$ cat config.mk
export PLATFORM = asap7
export DESIGN_NAME = uart_rx_cfg
export DESIGN_NICKNAME = d
export VERILOG_FILES = /design/src/rtl/uart_rx_cfg.sv
export SDC_FILE = /design/constraint.sdc
export NUM_CORES = 1
export LEC_CHECK = 0
export ABC_CLOCK_PERIOD_IN_PS = 290
export BUFFER_PORTS_ARGS = -buffer_cell BUFx2_ASAP7_75t_R
export CORE_MARGIN = 1.2
export CORE_UTILIZATION = 48
export CORNER = BC
export CTS_CLUSTER_DIAMETER = 8
export DETAILED_ROUTE_END_ITERATION = 8
export GPL_TIMING_DRIVEN = 0
export PLACE_DENSITY = 0.76
export RECOVER_POWER = 100
export SLEW_MARGIN = 10
export SYNTH_ARGS = -nofsm -noshare
export SYNTH_HDL_FRONTEND = slang
export SYNTH_SLANG_ARGS = --single-unit
export TNS_END_PERCENT = 30
$ cat constraint.sdc
# times in ps, capacitances in fF
create_clock -name clk -period 290 [get_ports clk]
set_input_delay 58 -clock clk [delete_from_list [all_inputs] [get_ports clk]]
set_output_delay 58 -clock clk [all_outputs]
set_load 3 [all_outputs]
$ cat src/rtl/uart_rx_cfg.sv
// UART receiver with runtime baud divisor, optional parity, 1/2 stop bits and
// three-sample mid-bit voting; reports parity/framing/break/overrun status.
module uart_rx_cfg #(
  parameter int DATA_WIDTH = 8,
  parameter int PARITY     = 0,
  parameter int STOP_BITS  = 1,
  parameter int DIV_WIDTH  = 16
) (
  input  logic                  clk,
  input  logic                  rst,
  input  logic                  rx,
  input  logic [DIV_WIDTH-1:0]  baud_div,
  output logic [DATA_WIDTH-1:0] data,
  output logic                  perr,
  output logic                  ferr,
  output logic                  brk,
  output logic                  valid,
  input  logic                  ready,
  output logic                  ovr,
  input  logic                  ovr_clr
);

  typedef enum logic [2:0] {
    S_IDLE,
    S_START,
    S_DATA,
    S_PARITY,
    S_STOP,
    S_WAIT_HIGH
  } state_t;

  localparam logic [DIV_WIDTH-1:0] ONE       = DIV_WIDTH'(1);
  localparam logic [DIV_WIDTH-1:0] DIV_MIN   = DIV_WIDTH'(4);
  localparam logic [3:0]           LAST_DATA = 4'(DATA_WIDTH - 1);
  localparam logic [3:0]           LAST_STOP = 4'(STOP_BITS - 1);

  state_t state, state_n;

  logic                  rx_meta, rx_s, rx_prev;
  logic [1:0]            live;
  logic                  armed;
  logic [DIV_WIDTH-1:0]  div_q, cnt;
  logic [DIV_WIDTH-1:0]  half, half_m1, half_p1, div_last;
  logic                  v0, v1, vote;
  logic                  at_s0, at_s1, at_dec;
  logic                  start_edge;
  logic [3:0]            bit_idx;
  logic [DATA_WIDTH-1:0] shreg;
  logic                  par_bit;
  logic                  ferr_acc;
  logic                  frame_done;
  logic                  par_x, perr_new, ferr_new, brk_new;

  always_comb begin
    half     = div_q >> 1;
    half_m1  = half - ONE;
    half_p1  = half + ONE;
    div_last = div_q - ONE;
    at_s0    = (cnt == half_m1);
    at_s1    = (cnt == half);
    at_dec   = (cnt == half_p1);
    vote     = (v0 & v1) | (v0 & rx_s) | (v1 & rx_s);
    // armed only once a genuine high has been seen after reset, so a line
    // already low at reset release is not taken as a start bit
    start_edge = armed & rx_prev & ~rx_s;
    par_x    = (^shreg) ^ par_bit;
    perr_new = (PARITY == 2) ? par_x : ((PARITY == 1) ? ~par_x : 1'b0);
    ferr_new = ferr_acc | ~vote;
    brk_new  = ferr_new & (shreg == '0) & ~par_bit;
  end

  always_comb begin
    state_n    = state;
    frame_done = 1'b0;
    case (state)
      S_IDLE:      if (start_edge) state_n = S_START;
      S_START:     if (at_dec) state_n = vote ? S_IDLE : S_DATA;
      S_DATA:      if (at_dec && bit_idx == LAST_DATA)
                     state_n = (PARITY != 0) ? S_PARITY : S_STOP;
      S_PARITY:    if (at_dec) state_n = S_STOP;
      S_STOP: begin
        if (at_dec && bit_idx == LAST_STOP) begin
          frame_done = 1'b1;
          state_n    = ferr_new ? S_WAIT_HIGH : S_IDLE;
        end
      end
      S_WAIT_HIGH: if (rx_s) state_n = S_IDLE;
      default:     state_n = S_IDLE;
    endcase
  end

  always_ff @(posedge clk) begin
    if (rst) begin
      state    <= S_IDLE;
      rx_meta  <= 1'b1;
      rx_s     <= 1'b1;
      rx_prev  <= 1'b1;
      live     <= '0;
      armed    <= 1'b0;
      div_q    <= DIV_MIN;
      cnt      <= '0;
      v0       <= 1'b0;
      v1       <= 1'b0;
      bit_idx  <= '0;
      shreg    <= '0;
      par_bit  <= 1'b0;
      ferr_acc <= 1'b0;
      data     <= '0;
      perr     <= 1'b0;
      ferr     <= 1'b0;
      brk      <= 1'b0;
      valid    <= 1'b0;
      ovr      <= 1'b0;
    end else begin
      rx_meta <= rx;
      rx_s    <= rx_meta;
      rx_prev <= rx_s;
      live    <= {live[0], 1'b1};
      if (live[1] && rx_s) armed <= 1'b1;

      state <= state_n;

      // the detection cycle counts as count 0 of the start bit
      if (state == S_IDLE) begin
        if (start_edge) begin
          div_q <= (baud_div < DIV_MIN) ? DIV_MIN : baud_div;
          cnt   <= ONE;
        end
      end else if (state != S_WAIT_HIGH) begin
        cnt <= (cnt == div_last) ? '0 : cnt + ONE;
      end

      if (at_s0) v0 <= rx_s;
      if (at_s1) v1 <= rx_s;

      if (at_dec) begin
        case (state)
          S_START: begin
            bit_idx  <= '0;
            ferr_acc <= 1'b0;
            par_bit  <= 1'b0;
          end
          S_DATA: begin
            shreg   <= {vote, shreg[DATA_WIDTH-1:1]};
            bit_idx <= (bit_idx == LAST_DATA) ? '0 : bit_idx + 4'd1;
          end
          S_PARITY: par_bit <= vote;
          S_STOP: begin
            if (!vote) ferr_acc <= 1'b1;
            bit_idx <= bit_idx + 4'd1;
          end
          default: ;
        endcase
      end

      if (valid && ready) valid <= 1'b0;
      if (ovr_clr) ovr <= 1'b0;
      // a completed frame is dropped while a word is held, even if it is
      // being accepted this same cycle
      if (frame_done) begin
        if (valid) begin
          ovr <= 1'b1;
        end else begin
          data  <= shreg;
          perr  <= perr_new;
          ferr  <= ferr_new;
          brk   <= brk_new;
          valid <= 1'b1;
        end
      end
    end
  end

endmodule

Word level (Yosys, flattened, before mapping)
Index checks and enable logic that the tools add are counted.
{ "totals": {"reg_bits": 69, "input_bits": 21, "out_inout_bits": 13, "elab_cells": 105} }
{ "classes": {"addsub": 5, "n_lt_le_gt_ge": 1, "n_eq_ne": 18, "mux": 28, "n_bitwise": 14, "n_reduce_logical": 19} }
{ "ops": {"columns": ["cell", "count"], "rows": [
  ["$mux 16", 5],
  ["$eq 16x16->1", 3],
  ["$mux 3", 7],
  ["$pmux 3 s6", 1],
  ["$add 15x1->16 const B", 1],
  ["$add 16x1->16 const B", 1],
  ["$eq 16x15->1", 1],
  ["$lt 16x3->1 const B", 1],
  ["$sub 15x1->16 const B", 1],
  ["$sub 16x1->16 const B", 1],
  ["$ne 2x2->1 const B", 7],
  ["$pmux 4 s3", 1],
  ["$reduce_and 2->1", 6],
  ["$mux 1", 10],
  ["$logic_not 8->1", 1],
  ["$and 1x1->1", 7],
  ["$eq 3x2->1 const B", 2],
  ["$eq 3x3->1 const B", 2],
  ["$reduce_and 6->1", 1],
  ["$reduce_bool 2->1", 3],
  ["$add 4x1->4 const B", 1],
  ["$eq 4x3->1 const B", 1],
  ["$logic_and 1x1->1", 4],
  ["$logic_not 4->1", 1],
  ["10 further kinds", 16]
]} }

Longest topological paths before layout
{ "logic_depth": {"word_depth": 8, "mapped_depth": 11, "mapped_depth_nobuf": 7} }

Worst setup path after synthesis
No wires, ideal clock.
{ "synth_timing": {"path_type": "register to register", "from": "register div_q[8]", "to": "register cnt[0]", "setup_time_ps": 10.1, "arrival_time_ps": 274.9, "required_time_ps": 279.9, "path_slack_ps": 5.0, "stages_incl_launch_ff": 10, "n_path_buf": 2, "period_less_slack_ps": 285.0, "path_cell_list": "DFFHQNx1 > BUFx2 > AND4x1 > BUFx2 > AND5x1 > XNOR2x2 > OR5x1 > OR4x1 > AO21x1 > OA211x2"} }
{ "synth_between": {"elab_chain_len": 5} }
{ "synth_lines": {"columns": ["element", "line_no", "source"], "rows": [
  ["start: declaration", "42", "logic [DIV_WIDTH-1:0] div_q, cnt;"],
  ["start signal: assignment", "126", "div_q <= (baud_div < DIV_MIN) ? DIV_MIN : baud_div;"],
  ["$sub 16x1->16", "58", "div_last = div_q - ONE;"],
  ["$eq 16x16->1", "130", "cnt <= (cnt == div_last) ? '0 : cnt + ONE;"],
  ["$mux 16", "130", null],
  ["$mux 16", "129", "end else if (state != S_WAIT_HIGH) begin"],
  ["$mux 16", "124", "if (state == S_IDLE) begin"],
  ["end signal: assignment", "130", null],
  ["end: declaration", "42", null]
]} }
Every way passes these cells. The select of a mux whose other input is x is not followed.
A chain may end at the register's enable or synchronous reset.

Worst setup path in the final report
{ "layout_timing": {"from": "register div_q[5]", "to": "register v0"} }
{ "layout_between": {"elab_chain_len": 2} }
{ "layout_lines": {"columns": ["element", "line_no", "source"], "rows": [
  ["$sub 15x1->16", "56", "half_m1 = half - ONE;"],
  ["$eq 16x16->1", "59", "at_s0 = (cnt == half_m1);"],
  ["end signal: assignment", "133", "if (at_s0) v0 <= rx_s;"],
  ["end: declaration", "44", "logic v0, v1, vote;"]
]} }
Every way passes these cells.

==> results.py <==
metrics = {
    "placement": {
        "io_buffers": 32,
        "hpwl_microns": 1290,
        "place.gp.congestion": 0.624,
        "placed_area_sq_um": 80.7,
        "dpl.cell_count": 738,
    },
    "yosys": {
        "synthAdderAreaFrac_pct": 0.173,
        "synthArstFlopShare_pct": 0,
        "synth_top_area_share_pct": 26.6,
        "synth.avg_cell_area_sq_um": 0.123,
        "yosysSeqAreaShare_pct": 26.6,
        "syn_area_sq_um": 75.8,
        "ys.warnings.count": 1,
        "synthSimpleGateAreaFrac_pct": 29.7,
        "synthTopCellsByArea": "DFFHQNx1 27%, XNOR2x2 8.0%, OA211x2 6.6%, NAND2x1 5.3%, BUFx2 4.4%",
        "synth_xor_xnor_area_share_pct": 11.2,
        "synth_flop_cell": "DFFHQNx1",
        "synth.most_common_cell": "DFFHQNx1",
        "synth_area_leader_cell": "DFFHQNx1",
        "synthCells": 616,
        "synth.ff_latch_count": 69,
        "synth-compound-area-share_pct": 22.7,
        "synth_comb_area_leader": "simple AND/OR/NAND/NOR gates",
        "synth_common_cells": "69 x DFFHQNx1, 67 x INVx1, 46 x BUFx2, 46 x NAND2x1, 43 x OA211x2",
        "synth_cell_types": 39,
        "syn_nets": 637,
    },
    "pwr": {
        "p_leak_nw": 61.1,
        "clockPowerShare_pct": 27.9,
        "power.density_nw_per_um2": 14200,
        "p_seq_share_pct": 33.6,
        "ir_drop_uv": 4230,
        "power_frac_comb_pct": 38.5,
        "p_total_mw": 1.19,
        "p_sw_mw": 0.411,
        "p_int_mw": 0.779,
        "sw_frac_of_total_pct": 34.6,
    },
    "setup_path": {
        "cp_data_arrival_time_ps": 329,
        "r2r-start": "div_q[5]",
        "critPathMaxFanout": 10,
        "worst_setup_path_start_kind": "register",
        "ff2ff_setup_slack_ps": 2,
        "required_ps": 331,
        "crit_type": "reg2reg",
        "setup.worst_path.end_class": "register",
        "reg2reg_depth": 9,
        "r2r-end": "v0",
    },
    "timing": {
        "fin_crit_sh_pct": 99.2,
        "period_minus_slack_ps": 288,
        "slew_headroom_pct": 81.4,
        "skew_ps": 3.43,
        "hold_viol": 0,
        "rsz0062_at_grt": "no",
        "holdWs_ps": 21.2,
        "max_freq_ghz": 3.48,
        "tightestPinTransition_ps": 59.5,
        "finalMaxSlewViolations": 0,
        "setup_viol": 0,
    },
    "drt": {
        "m3_length_microns": 806,
        "m2_length_microns": 660,
        "routed_wl_microns": 1690,
        "drt_iter0_markers": 139,
        "m4_length_microns": 174,
        "first_pass_iters": 4,
        "avgViaCountPerCell": 7.89,
        "detail_route.wl_per_cell_microns": 2.23,
        "ant_nets": 0,
        "vias": 5983,
        "drcViolationCount": 0,
    },
    "cells_and_area": {
        "stdcell_area_sq_um": 84.0,
        "post-route-util_pct": 55.4,
        "stdcell_count": 758,
        "drive_gt1_share_pct": 40.6,
        "final_nets": 684,
        "area_growth_pct": 10.8,
        "diodes": 0,
        "num-fill-cells": 774,
    },
    "grt": {
        "grt_pass1_wl_microns": 2610,
        "grt-ovfl-total": 0,
        "grt.total_usage_pct": 8.91,
        "grt_pass1_vias": 5259,
        "grt_max_degree": 14,
    },
    "clock_network": {
        "clk_latency_ps": 49,
        "cts_root_buffer": "BUFx4",
        "cts_htree_levels": 3,
        "cts_buffer_depth": 2,
        "clk_pin_slew_ps": 20,
        "cts_sinks": 69,
        "cts_hold_buf": 0,
        "cts_tree": "done",
        "cts_buffers": 9,
    },
    "run": {
        "maxCapViolations": 0,
    },
    "worst_hold_path": {
        "min_from": "rx",
        "worstHoldEndpoint": "rx_meta",
        "hold_depth": 2,
        "holdCritPathClass": "in2reg",
    },
    "floorplanning": {
        "die_y_microns": 15.0,
        "die_x_microns": 15.0,
        "ioPinCount": 34,
        "die-area_sq_um": 224,
        "core_area_sq_um": 152,
        "fp-row-count": 45,
        "initial_core_util_pct": 50.0,
    },
    "outcome": {
        "outcome": "finished clean",
    },
}
## repair_timing
item	4_1_cts	5_1_grt
pin swaps	1	5
resized for setup	6	14
setup buffers	1	3
cloned	0	0
endpoints found under the setup margin	16	29
## power groups by stage
stage                     logic [mW]  registers (mW)  clock network (mW)
after floorplan                0.391           0.414                   0
after global placement         0.443           0.415                   0
after detailed placement       0.447           0.415                   0
after CTS                      0.450           0.401               0.335
after global routing           0.472           0.401               0.345
final                          0.458           0.401               0.332
## placed cells by master (no fill, tap or decap), types with 21 or more instances in the layout
master,instances
AND3x1,22
AND4x1,28
AO21x1,27
BUFx2,69
DFFHQNx1,68
INVx1,67
NAND2x1,46
NOR2x1,33
OA211x2,43
OA21x2,21
OR3x1,22
XNOR2x2,38
## per-stage QoR
step	worst slack [ps]	TNS, ps
floorplan	5.02	0
global placement	-15.5	-115
detailed placement	-14.1	-135
CTS	0.0153	0
global route	0.189	0
finish	2.26	0
## how the worst max path moves through the flow
| stage | startpoint | endpoint | slack, ps | cells past startpoint |
|---|---|---|---|---|
| 5_1_grt | div_q[1] | cnt[6] | 0.2 | 9 |
| 6_report | div_q[5] | v0 | 2 | 9 |
| 3_5_place_dp | div_q[8] | cnt[0] | -14 | 9 |
| 3_3_place_gp | div_q[8] | cnt[0] | -16 | 9 |
| 2_1_floorplan | div_q[8] | cnt[0] | 5 | 9 |
| 4_1_cts | div_q[7] | data[1] | 0.02 | 8 |
## worst max-delay path: stages, from the launching register on
cell and delay [ps]:
DFFHQNx1 46, BUFx6f 20, AND5x2 34, BUFx2 31, AND4x1 38, AO21x1 17, OA211x2 19, AND5x1 34
AO21x1 16, OA211x2 19
## routing by layer
metal  part of all wire [%]  track usage, %  up-vias
M1                        -               -     2278
M2                       39            20.9     3243
M3                       48            17.1      406
M4                       10            2.44       52
M5                      2.8            2.86        4
M6                     0.12               0        0
M7                        0               0        -
## state kept, by name, summed over array words and instances, names as in the netlist, 2 cells and up
register and count:
state 3, live 2, shreg 8, bit_idx 4, div_q 16, cnt 16
data 8
## final cells by class
class,instances,area [sq um],area share (%)
tap,90,2.62,3.13
sequential,69,20.1,24.0
inverter,67,2.93,3.49
clock buffer,12,1.87,2.22
timing repair buffer,36,2.68,3.19
tie,1,0.0437,0.0521
buffer,53,4.64,5.52
multi-input combinational,426,48.5,57.7
clock inverter,4,0.598,0.712
## logic make-up (layout without fill, tap and decap cells)
logic type	count (synthesis)	in the layout
simple gates	230	230
compound gates	142	142
buf+inv	120	172
flops	69	69
xor+xnor	53	53
fa+ha+maj	1	1
other cells	1	1
(Power assumes the default switching activity.)
